<file path="src/rtl/pc_fetch_ctrl_if.sv">
// Fetch-control bundle: instruction flags and branch target in, PC and status out.
// The master drives the flags (core/testbench) and the slave is the fetch stage.
interface pc_fetch_ctrl_if #(
  parameter int PC_W  = 10,
  parameter int CNT_W = 16
);
  logic             Start;
  logic             Halt;
  logic             Jump;
  logic             Taken;
  logic             Call;
  logic             Ret;
  logic [PC_W-1:0]  Target;
  logic [PC_W-1:0]  ProgCtr;
  logic             Running;
  logic             Done;
  logic             StackErr;
  logic [CNT_W-1:0] InstCount;

  modport master (
    output Start, Halt, Jump, Taken, Call, Ret, Target,
    input  ProgCtr, Running, Done, StackErr, InstCount
  );

  modport slave (
    input  Start, Halt, Jump, Taken, Call, Ret, Target,
    output ProgCtr, Running, Done, StackErr, InstCount
  );
endinterface

</file>
<file path="src/rtl/pc_fetch_ctrl.sv">
// Program-counter / fetch-control stage: IDLE/RUN/HALT sequencing, branch/call/return
// next-PC selection, a small hardware return stack and a saturating retire counter.
module pc_fetch_ctrl #(
  parameter int PC_W     = 10,
  parameter int DEPTH    = 4,
  parameter int START_PC = 0,
  parameter int CNT_W    = 16
) (
  input logic            Clk,
  input logic            Reset,
  pc_fetch_ctrl_if.slave bus
);
  localparam int IDX_W = $clog2(DEPTH);
  localparam int SP_W  = IDX_W + 1;
  localparam logic [SP_W-1:0]  SP_FULL = SP_W'(DEPTH);
  localparam logic [CNT_W-1:0] CNT_MAX = '1;

  typedef enum logic [1:0] {
    S_IDLE = 2'd0,
    S_RUN  = 2'd1,
    S_HALT = 2'd2
  } state_t;

  state_t           r_state, w_state_nxt;
  logic [PC_W-1:0]  r_pc, w_pc_nxt, w_pc_inc;
  logic [SP_W-1:0]  r_sp, w_sp_nxt, w_sp_dec;
  logic             r_err, w_err_nxt;
  logic [CNT_W-1:0] r_cnt, w_cnt_nxt;
  logic             w_push;
  logic [PC_W-1:0]  r_stack [DEPTH];

  // Both wrap silently modulo their width; sp_dec is only used when sp>0.
  assign w_pc_inc = r_pc + PC_W'(1);
  assign w_sp_dec = r_sp - SP_W'(1);

  // NOTE: sequential state uses non-blocking assignments so every register samples
  // pre-edge values regardless of block ordering.
  always_ff @(posedge Clk) begin
    if (!Reset) r_state <= S_IDLE;
    else        r_state <= w_state_nxt;
  end

  // NOTE: every output of this block gets a default first, so no path leaves a
  // signal unassigned and no latch is inferred.
  always_comb begin
    w_state_nxt = r_state;
    w_pc_nxt    = r_pc;
    w_sp_nxt    = r_sp;
    w_err_nxt   = r_err;
    w_cnt_nxt   = r_cnt;
    w_push      = 1'b0;
    case (r_state)
      S_IDLE, S_HALT: begin
        if (bus.Start) begin
          w_state_nxt = S_RUN;
          w_pc_nxt    = PC_W'(START_PC);
          w_sp_nxt    = '0;
          w_err_nxt   = 1'b0;
          w_cnt_nxt   = '0;
        end
      end
      S_RUN: begin
        w_cnt_nxt = (r_cnt == CNT_MAX) ? r_cnt : r_cnt + CNT_W'(1);
        if (bus.Halt) begin
          w_state_nxt = S_HALT;
        end else if (bus.Ret) begin
          if (r_sp != '0) begin
            w_pc_nxt = r_stack[w_sp_dec[IDX_W-1:0]];
            w_sp_nxt = w_sp_dec;
          end else begin
            w_err_nxt = 1'b1;
            w_pc_nxt  = w_pc_inc;
          end
        end else if (bus.Call) begin
          if (r_sp != SP_FULL) begin
            w_push   = 1'b1;
            w_sp_nxt = r_sp + SP_W'(1);
          end else begin
            w_err_nxt = 1'b1;
          end
          w_pc_nxt = bus.Target;
        end else if (bus.Jump && bus.Taken) begin
          w_pc_nxt = bus.Target;
        end else begin
          w_pc_nxt = w_pc_inc;
        end
      end
      default: w_state_nxt = S_IDLE;
    endcase
  end

  always_ff @(posedge Clk) begin
    if (!Reset) begin
      r_pc  <= '0;
      r_sp  <= '0;
      r_err <= 1'b0;
      r_cnt <= '0;
    end else begin
      r_pc  <= w_pc_nxt;
      r_sp  <= w_sp_nxt;
      r_err <= w_err_nxt;
      r_cnt <= w_cnt_nxt;
    end
  end

  // NOTE: the stack array has no reset; sp alone defines which entries are valid,
  // so clearing the storage would only cost reset fan-out.
  always_ff @(posedge Clk) begin
    if (Reset && w_push) r_stack[r_sp[IDX_W-1:0]] <= w_pc_inc;
  end

  assign bus.ProgCtr   = r_pc;
  assign bus.Running   = (r_state == S_RUN);
  assign bus.Done      = (r_state == S_HALT);
  assign bus.StackErr  = r_err;
  assign bus.InstCount = r_cnt;
endmodule

</file>
<file path="src/flat_wrapper.sv">
// flat-port wrapper written by rule: the top's interface ports become plain ports
module pc_fetch_ctrl_flat 
#(
  parameter int PC_W     = 10,
  parameter int DEPTH    = 4,
  parameter int START_PC = 0,
  parameter int CNT_W    = 16
)
  (Clk, Reset, bus_Start, bus_Halt, bus_Jump, bus_Taken, bus_Call, bus_Ret, bus_Target, bus_ProgCtr, bus_Running, bus_Done, bus_StackErr, bus_InstCount);
  pc_fetch_ctrl_if #(.PC_W(PC_W), .CNT_W(CNT_W)) bus_i ();
  input logic Clk;
  input logic Reset;
  input wire logic [$bits(bus_i.Start)-1:0] bus_Start;
  input wire logic [$bits(bus_i.Halt)-1:0] bus_Halt;
  input wire logic [$bits(bus_i.Jump)-1:0] bus_Jump;
  input wire logic [$bits(bus_i.Taken)-1:0] bus_Taken;
  input wire logic [$bits(bus_i.Call)-1:0] bus_Call;
  input wire logic [$bits(bus_i.Ret)-1:0] bus_Ret;
  input wire logic [$bits(bus_i.Target)-1:0] bus_Target;
  output wire logic [$bits(bus_i.ProgCtr)-1:0] bus_ProgCtr;
  output wire logic [$bits(bus_i.Running)-1:0] bus_Running;
  output wire logic [$bits(bus_i.Done)-1:0] bus_Done;
  output wire logic [$bits(bus_i.StackErr)-1:0] bus_StackErr;
  output wire logic [$bits(bus_i.InstCount)-1:0] bus_InstCount;
  assign bus_i.Start = bus_Start;
  assign bus_i.Halt = bus_Halt;
  assign bus_i.Jump = bus_Jump;
  assign bus_i.Taken = bus_Taken;
  assign bus_i.Call = bus_Call;
  assign bus_i.Ret = bus_Ret;
  assign bus_i.Target = bus_Target;
  assign bus_ProgCtr = bus_i.ProgCtr;
  assign bus_Running = bus_i.Running;
  assign bus_Done = bus_i.Done;
  assign bus_StackErr = bus_i.StackErr;
  assign bus_InstCount = bus_i.InstCount;
  pc_fetch_ctrl #(.PC_W(PC_W), .DEPTH(DEPTH), .START_PC(START_PC), .CNT_W(CNT_W)) u_core (.Clk(Clk), .Reset(Reset), .bus(bus_i));
endmodule
</file>
<file path="config.mk">
export PLATFORM = asap7
export DESIGN_NAME = pc_fetch_ctrl_flat
export DESIGN_NICKNAME = d
export VERILOG_FILES = /design/src/rtl/pc_fetch_ctrl_if.sv /design/src/rtl/pc_fetch_ctrl.sv /design/src/flat_wrapper.sv
export SDC_FILE = /design/constraint.sdc
export NUM_CORES = 1
export LEC_CHECK = 0
export ABC_AREA = 1
export BUFFER_PORTS_ARGS = -buffer_cell BUFx2_ASAP7_75t_R
export CAP_MARGIN = 30
export CELL_PAD_IN_SITES_DETAIL_PLACEMENT = 0
export CELL_PAD_IN_SITES_GLOBAL_PLACEMENT = 2
export CORE_UTILIZATION = 39
export CORNER = TC
export CTS_CLUSTER_SIZE = 8
export DETAILED_ROUTE_END_ITERATION = 10
export GPL_TIMING_DRIVEN = 1
export HOLD_SLACK_MARGIN = 5.0
export PLACE_DENSITY_LB_ADDON = 0.05
export RECOVER_POWER = 100
export SETUP_SLACK_MARGIN = 5.0
export SLEW_MARGIN = 10
export SYNTH_ARGS = -nofsm -noshare
export SYNTH_HDL_FRONTEND = slang
export SYNTH_SLANG_ARGS = --single-unit
export TNS_END_PERCENT = 1
</file>
<file path="constraint.sdc">
# times in ps, capacitances in fF
create_clock -name Clk -period 386 [get_ports Clk]
set_clock_uncertainty 15 [all_clocks]
set_input_delay 77.2 -clock Clk [delete_from_list [all_inputs] [get_ports Clk]]
set_output_delay 77.2 -clock Clk [all_outputs]
set_load 1 [all_outputs]
</file>
==> run summary, run 1 <==
Outcome: completed
Asr flop ratio synth: 0%
Vias per inst: 6.62
Peak VDD IR: 0.00233 V
PwrDens: 8100 nW/um2
Top_reg_cell synth: DFFHQNx1
Crit-path max FO: 18
Layout area overhead: 11.1%
Number of CTS-inserted buffers: 9
DR WL/cell: 2.08 um
Diodes inserted: 0
H-tree levels: 3
Path type of the worst setup path: reg2reg
Leak pwr: 59.2 nW
Worst relative slew slack: 43.8%
Cell Area, Synth: 63.0 um2
Clock sink count: 72
Worst endpoint required time: 422 ps
Final TNS setup: 0 ps
Initial Util: 40.2%
Initial DRC Count: 87
Die X: 14.7 um
Startpoint Class: flop
Row cnt: 46
Clock Pin Slew Worst Setup and Hold Paths: 23 ps
Unique masters post-synth: 29
Worst-Skew Late Latency: 64 ps
Tightest Hold Check Type: in2reg
FF+latch count, synth: 72
Initial DRT Pass Iterations: 3
Minimum clock period: 359 ps
Max Fclk: 2780 MHz
Synth top cells by count: DFFHQNx1, NOR2x1, NAND2x1
Max Cap Viol: 0
Synth top area share: 33.3%
Fraction of layout cells with a size suffix above 1: 25.4%
Tot Pwr: 0.568 mW
Hold-fix buffers at CTS: 0
Total grt overflow: 0
Post-CTS Setup Bufs: 0
Final #Nets: 572
Count of final hold-check violations: 0
Dpl hpwl: 1010 um
Final setup violation count: 0
Synth area leader: DFFHQNx1
Port Buf Inserts: 46
Worst path arrival time: 396 ps
Synthesized instance count: 502
Clock Path Buffers: 2
DRT antenna net count: 0
Final Wtd Congestion: 0.535
Vias in the first global route: 3990
Slack of the worst reg-to-reg path: 27 ps
Die Ht: 14.7 um
WL final: 1350 um
Worst Setup End Kind: flop
Syn nets: 520
Max-slew violations: 0
Most common cell in the netlist: DFFHQNx1
Boundary Pins: 47
Syn avg cell area: 0.126 um2
Synth top area cells: DFFHQNx1, NOR2x1, AOI21x1
Core outline area: 157 um2
Die area: 217 um2
DRC Markers: 0
Via count: 4301
CTS tree: done
End-of-flow core utilization: 44.6%
Clock Tree Root: BUFx4
GRT Overall Usage: 7.84%
Period utilization: 93.1%
Largest net degree at the start of global routing: 22
Yosys warns: 1
Slew @ Worst Pin: 180 ps
CTS resizes: 0
RSZ-0062 raised after global routing: false
First-pass GRT wire length: 2100 um
Sequential element share of the synthesized area: 33.3%
## state kept, by name, indices dropped and copies added, names as in the netlist
signal                count
u_core.r_state            2
u_core.bus.InstCount     16
u_core.bus.ProgCtr       10
u_core.r_stack           40
u_core.bus.StackErr       1
u_core.r_sp               3
## power by group
part / internal [mW] / leakage (nW) / switching (mW) / total (mW)
sequential: 0.253 / 15.8 / 0.0179 / 0.271
clock: 0.0868 / 2.52 / 0.0839 / 0.171
combinational: 0.0549 / 40.9 / 0.0707 / 0.126
total: 0.395 / 59.2 / 0.172 / 0.568
## final cells by class
type,count,area (um2)
sequential,72,21.0
fill,859,86.9
multi-input combinational,353,37.4
clock buffer,12,1.68
timing repair buffer,58,4.39
inverter,60,2.70
tap,92,2.68
clock inverter,3,0.248
## per-layer routing
metal	GRT usage, %	routed length [um]	up-vias
M1	-	-	1764
M5	1.37	24	0
M7	0	0	-
M4	2.72	77	25
M6	0	0	0
M3	14.4	605	125
M2	19.8	642	2387
## path summary, 6_finish.rpt
path | start | endpoint | cells after the start
setup / recovery | u_core.r_sp[1]$_SDFFE_PN0P_ | u_core.r_stack[1][0]$_DFFE_PP_ | 7
hold / removal | bus_Start | u_core.r_state[1]$_SDFFE_PN0P_ | 3
setup reg to reg | u_core.r_sp[1]$_SDFFE_PN0P_ | u_core.r_stack[1][0]$_DFFE_PP_ | 7
hold reg to reg | u_core.bus.StackErr$_SDFFE_PN0P_ | u_core.bus.StackErr$_SDFFE_PN0P_ | 1
## worst max-delay path: stages (launching register included)
cell and delay (ps):
DFFHQNx1 77, NAND2x2 18, INVx1 26, NAND2x1 28, NAND3x2 30, INVx3 17, NAND2x1 82, OA21x2 46
## through the flow
stage	setup slack, ps	instances	instance area, um2	hold slack [ps]
2_1_floorplan	85.4	502	63.0	36.9
3_3_place_gp	57.6	635	68.8	38.7
3_5_place_dp	55.7	635	68.8	39.6
4_1_cts	26.4	650	70.7	21.3
5_1_grt	7.99	650	70.1	21.7
6_report	26.8	650	70.1	24.1
## cells in the final DEF, fill, tap and decap left out, drive strengths merged
cell type,synthesis,final
NOR3,5,5
DFFHQN,72,72
AOI21,43,43
INV,60,63
AOI22,4,4
AOI211,3,3
OAI21,27,27
AND3,5,5
NAND2,61,61
NOR2,65,65
AND2,7,7
XNOR2,1,1
OA22,7,7
XOR2,6,6
NAND3,19,19
OR3,6,6
AO21,47,47
BUF,17,70
OR2,4,4
OA21,36,36
OAI22,7,7
## cells by family (layout without fill, tap and decap cells)
group                     after synthesis  count (layout)  synth area share (%)
AOI/OAI and AO/OA                     174             174                  30.3
and+or+nand+nor                       172             172                  27.9
buffers and inverters                  77             133                  6.75
DFF                                    72              72                  33.3
xor gates and xnor gates                7               7                  1.78
No activity file was read; power rests on OpenSTA's default activity.
==> run 2: changes to the inputs <==
- CELL_PAD_IN_SITES_DETAIL_PLACEMENT: 0 -> unset
- CELL_PAD_IN_SITES_GLOBAL_PLACEMENT: 2 -> unset
- CORE_UTILIZATION: 39 -> 51
- GPL_TIMING_DRIVEN: 1 -> unset
==> run 2 against run 1 <==
  * Sequential share of layout area is 0.12 points higher
  * First-iteration DRC count is 20% lower
  * Routed wire length is 9.1% lower
  * Die area is 21% lower
  * Critical path depth is 1 higher
  * Clock-buffer cell count is 2 lower
  * Combinational power hardly changed
  * Largest cell class unchanged
==> run summary, run 2 (same netlist as run 1, synthesis figures left out) <==
End-of-flow core utilization: 58.4% (+14 points)
Non-filler instance count after layout: 639 (-1.7%)
Clock Tree Root: BUFx4
Startpoint Class: flop
Count of final hold-check violations: 0 (unchanged)
Slowest stage cell on the critical path: DFFHQNx1
H-tree levels: 3 (unchanged)
Path type of the worst setup path: reg2reg
RSZ-0062 raised after global routing: false
Initial Util: 52.7% (+13 points)
Dpl hpwl: 939 um (-7.2%)
Initial DRC Count: 70 (-20%)
Fraction of layout cells with a size suffix above 1: 25.6% (+0.13 points)
Via count: 4357 (+1.3%)
Crit-path max cell delay: 78 ps (-4 ps)
Vias per inst: 6.82 (+3.0%)
Final setup violation count: 0 (unchanged)
Max Cap Viol: 0 (unchanged)
Final #Nets: 572 (unchanged)
Hold-fix buffers at CTS: 0 (unchanged)
Number of CTS-inserted buffers: 9 (unchanged)
Tightest Hold Check Type: in2reg
Placed Instances: 623 (-1.9%)
Multi-input gate area: 37.3 um2 (-0.35%)
Routed length on M2: 557 um (-13%)
Worst path cell trace: NAND2x2 -> INVx1 -> NAND2x1 -> NAND3x1 -> NOR2x1 -> INVx1 -> NOR2x1 -> AO21x1
Largest net degree at the start of global routing: 21 (-4.5%)
Slew @ Worst Pin: 174 ps (-6.15 ps)
Die Ht: 13.1 um (-11%)
Worst relative slew slack: 45.8% (+1.9 points)
DR WL/cell: 1.92 um (-7.5%)
Die X: 13.1 um (-11%)
Minimum clock period: 364 ps (+4.86 ps)
Worst-Skew Late Latency: 66 ps (+2 ps)
Worst Setup End Kind: flop
Total grt overflow: 0 (unchanged)
Die area: 172 um2 (-21%)
CTS tree: done
PwrDens: 8070 nW/um2 (-0.34%)
Clock sink count: 72 (unchanged)
Row cnt: 40 (-13%)
WL M3: 547 um (-9.6%)
Max FFs per register: 40 (unchanged)
Reg area: 21.0 um2 (unchanged)
Number of fill cells: 663 (-23%)
Outcome: completed
Worst endpoint required time: 436 ps (+14 ps)
WL final: 1230 um (-9.1%)
GRT Overall Usage: 8.97% (+1.1 points)
Post-CTS Setup Bufs: 0 (unchanged)
Detail Route M4 WL: 94 um (+22%)
Clock Pin Slew Worst Setup and Hold Paths: 26 ps (+3 ps)
Final TNS setup: 0 ps (unchanged)
Peak VDD IR: 0.00512 V (+120%)
Initial DRT Pass Iterations: 4 (+1)
Max-slew violations: 0 (unchanged)
Max Fclk: 2750 MHz (-1.3%)
Diodes inserted: 0 (unchanged)
Leak pwr: 59.0 nW (-0.36%)
Worst path arrival time: 414 ps (+18 ps)
DRT antenna net count: 0 (unchanged)
Port Buf Inserts: 46 (unchanged)
Clock Path Buffers: 2 (unchanged)
DRC Markers: 0 (unchanged)
Layout area overhead: 10.7%
Commonest non-fill, non-tap cells in the layout: DFFHQNx1, NOR2x1, NAND2x1, INVx1, BUFx2
First-pass GRT wire length: 2010 um (-4.3%)
CTS resizes: 0 (unchanged)
Leading cell type in the layout, fill and taps excluded: DFFHQNx1
Core outline area: 120 um2 (-24%)
Vias in the first global route: 4083 (+2.3%)
Period utilization: 94.3% (+1.3 points)
Final Wtd Congestion: 0.569 (+6.2%)
Crit-path max FO: 17 (-1)
Boundary Pins: 47 (unchanged)
run 2: through the flow:
stage / area, um2 / hold slack [ps] / power, mW / worst slack, ps
final: 69.8 / 22.6 / 0.563 / 21.9
after global routing: 69.8 / 18.6 / 0.582 / 6.85
after CTS: 70.6 / 21.3 / 0.570 / 25.4
after detailed placement: 68.4 / 39.2 / 0.408 / 57.7
after global placement: 68.4 / 38.8 / 0.407 / 59.3
after floorplan: 63.0 / 36.9 / 0.386 / 85.4
run 2: critical path, delay by kind of cell (launching register included):
| family | cells | cell delay (ps) |
|---|---|---|
| flops | 1 | 78 |
| compound gates | 1 | 24 |
| buf+inv | 2 | 76 |
| simple gates | 5 | 168 |
run 2: power by group:
group | total (mW) | switching [mW] | internal (mW)
combinational | 0.124 | 0.0698 | 0.0546
sequential | 0.271 | 0.0181 | 0.253
clock | 0.168 | 0.0909 | 0.0767
total | 0.563 | 0.179 | 0.385
run 2: layer usage:
metal  global-route usage, %  part of all wire (%)  vias to the layer above
M3                      16.0                    45                      184
M2                      22.6                    45                     2375
M1                         -                     -                     1766
M6                         0                     0                        0
M7                         0                     0                        -
M4                      3.32                   7.7                       32
M5                      2.14                   2.3                        0
run 2: final cells by class:
| class | count | area share, % |
|---|---|---|
| clock buffer | 10 | 1.94 |
| clock inverter | 6 | 1.13 |
| inverter | 60 | 3.89 |
| multi-input combinational | 353 | 53.4 |
| sequential | 72 | 30.1 |
| tap | 80 | 3.34 |
| timing repair buffer | 58 | 6.25 |
run 2: worst paths after layout:
kind	start	to	slack (ps)	depth (start not counted)
hold reg to reg	u_core.bus.StackErr$_SDFFE_PN0P_	u_core.bus.StackErr$_SDFFE_PN0P_	38	1
setup / recovery	u_core.r_sp[1]$_SDFFE_PN0P_	u_core.r_stack[3][6]$_DFFE_PP_	22	8
setup reg to reg	u_core.r_sp[1]$_SDFFE_PN0P_	u_core.r_stack[3][6]$_DFFE_PP_	22	8
hold / removal	bus_Start	u_core.r_state[1]$_SDFFE_PN0P_	23	3
==> run 3: changes to the inputs <==
- BUFFER_PORTS_ARGS: -buffer_cell BUFx2_ASAP7_75t_R -> -buffer_cell BUFx4_ASAP7_75t_R
==> run 3 against run 2 <==
  * Routed wire length increased by 1.1%
  * Sequential share of layout area is 0.60 points lower
  * Clock-buffer cell count down 1
  * Critical path depth rose by 1
  * Total power fell by 2.0%
  * Critical endpoint is now u_core.r_stack[2][4]$_DFFE_PP_
==> run summary, run 3 (same netlist as run 1, synthesis figures left out) <==
Outcome: completed
Final TNS setup: 0 ps (unchanged)
H-tree levels: 3 (unchanged)
Worst Setup End Kind: flop
Crit-path max FO: 20 (+3)
Post-CTS Setup Bufs: 0 (unchanged)
Vias in the first global route: 4053 (-0.73%)
GRT Overall Usage: 9.04% (+0.066 points)
Clock sink count: 72 (unchanged)
DR WL/cell: 1.95 um (+1.4%)
Final setup violation count: 0 (unchanged)
Min-delay src: Reset
Hold-fix buffers at CTS: 0 (unchanged)
Number of fill cells: 671 (+1.2%)
Placed Instances: 621 (-0.32%)
Leak pwr: 61.9 nW (+4.9%)
Period utilization: 92.3% (-2.1 points)
Initial Util: 52.7% (unchanged)
Layout area overhead: 13.0%
R2R depth: 9 (+1)
Die area: 172 um2 (unchanged)
Commonest non-fill, non-tap cells in the layout: DFFHQNx1, NOR2x1, NAND2x1, INVx1, BUFx4
Clock Tree Root: BUFx4
WL final: 1240 um (+1.1%)
RSZ-0062 raised after global routing: false
Clock Path Buffers: 2 (unchanged)
Slew @ Worst Pin: 113 ps (-61.0 ps)
DRT antenna net count: 0 (unchanged)
Die X: 13.1 um (unchanged)
Non-filler instance count after layout: 637 (-0.31%)
Die Ht: 13.1 um (unchanged)
Tot Pwr: 0.552 mW (-2.0%)
Via count: 4325 (-0.73%)
Final Wtd Congestion: 0.544 (-4.4%)
Dpl hpwl: 955 um (+1.7%)
CTS resizes: 0 (unchanged)
Worst R2R Start: u_core.r_sp[0]$_SDFFE_PN0P_
Worst relative slew slack: 64.8% (+19 points)
Final hold slack: 25.1 ps (+2.52 ps)
Leading cell type in the layout, fill and taps excluded: DFFHQNx1
Diodes inserted: 0 (unchanged)
Tightest Hold Check Type: in2reg
Worst-Skew Late Latency: 66 ps (about the same)
Number of CTS-inserted buffers: 9 (unchanged)
Minimum clock period: 356 ps (-7.92 ps)
Fraction of layout cells with a size suffix above 1: 26.0% (+0.45 points)
Path type of the worst setup path: reg2reg
First-pass GRT wire length: 2040 um (+1.8%)
Initial DRT Pass Iterations: 3 (-1)
Vias per inst: 6.79 (-0.42%)
Total grt overflow: 0 (unchanged)
Port Buf Inserts: 46 (unchanged)
PwrDens: 7750 nW/um2 (-4.0%)
Worst endpoint required time: 425 ps (-11 ps)
CTS tree: done
Row cnt: 40 (unchanged)
Max FFs per register: 40 (unchanged)
Clock Pin Slew Worst Setup and Hold Paths: 27 ps (about the same)
Core outline area: 120 um2 (unchanged)
Peak VDD IR: 0.00387 V (-24%)
Boundary Pins: 47 (unchanged)
Worst path arrival time: 395 ps (-19 ps)
Largest net degree at the start of global routing: 21 (unchanged)
DRC Markers: 0 (unchanged)
Reg area: 21.0 um2 (unchanged)
Max-slew violations: 0 (unchanged)
Multi-input gate area: 37.5 um2 (+0.67%)
Worst setup startpoint: u_core.r_sp[0]$_SDFFE_PN0P_
Initial DRC Count: 59 (-16%)
Final #Nets: 570 (-0.35%)
Max Fclk: 2810 MHz (+2.2%)
Max Cap Viol: 0 (unchanged)
Count of final hold-check violations: 0 (unchanged)
Startpoint Class: flop
WHS Path Cells: 3 (unchanged)
run 3: cell types whose count changed in the layout (fill, tap and decap cells not counted), sizes merged:
cell / before / now
BUF: 68 / 65
CKINVDC: 1 / 2
run 3: worst max-delay path, cell delays in order (launching register included):
cell and delay [ps]:
DFFHQNx1 77, NAND2x1 48, INVx3 19, NAND2x1 30, NAND3x2 25, INVx3 21, NAND2x1 10, BUFx2 48
NAND2x1 22, OA21x2 24
run 3: routing by layer:
| metal | wire length (um) | GRT usage (%) | vias up |
|---|---|---|---|
| M1 | - | - | 1761 |
| M2 | 552 | 22.6 | 2365 |
| M3 | 574 | 16.5 | 168 |
| M4 | 87 | 3.16 | 31 |
| M5 | 25 | 2.00 | 0 |
| M6 | 0 | 0 | 0 |
| M7 | 0 | 0 | - |
run 3: layout make-up:
type | instances | area share (%)
multi-input combinational | 353 | 52.7
clock buffer | 9 | 1.29
inverter | 60 | 3.83
sequential | 72 | 29.5
clock inverter | 7 | 1.68
timing repair buffer | 56 | 7.80
tap | 80 | 3.28
run 3: per-stage QoR:
step / area [um2] / util (%) / worst slack, ps
2_1_floorplan: 63.0 / - / 85.4
3_3_place_gp: 69.5 / 58.1 / 61.3
3_5_place_dp: 69.5 / 58.1 / 57.3
4_1_cts: 71.6 / 59.9 / 13.5
5_1_grt: 71.2 / 59.6 / 16.8
6_report: 71.2 / 59.6 / 29.8
run 3: worst paths after layout:
kind | endpoint | slack, ps
min reg2reg | u_core.bus.StackErr$_SDFFE_PN0P_ | 38
max reg2reg | u_core.r_stack[2][4]$_DFFE_PP_ | 30
min | u_core.bus.InstCount[9]$_SDFFE_PN0P_ | 25
max | u_core.r_stack[2][4]$_DFFE_PP_ | 30
run 3: power by group:
group          switching [mW]  internal (mW)
logic                  0.0703         0.0584
clock network          0.0970         0.0547
registers              0.0187          0.253
total                   0.186          0.366
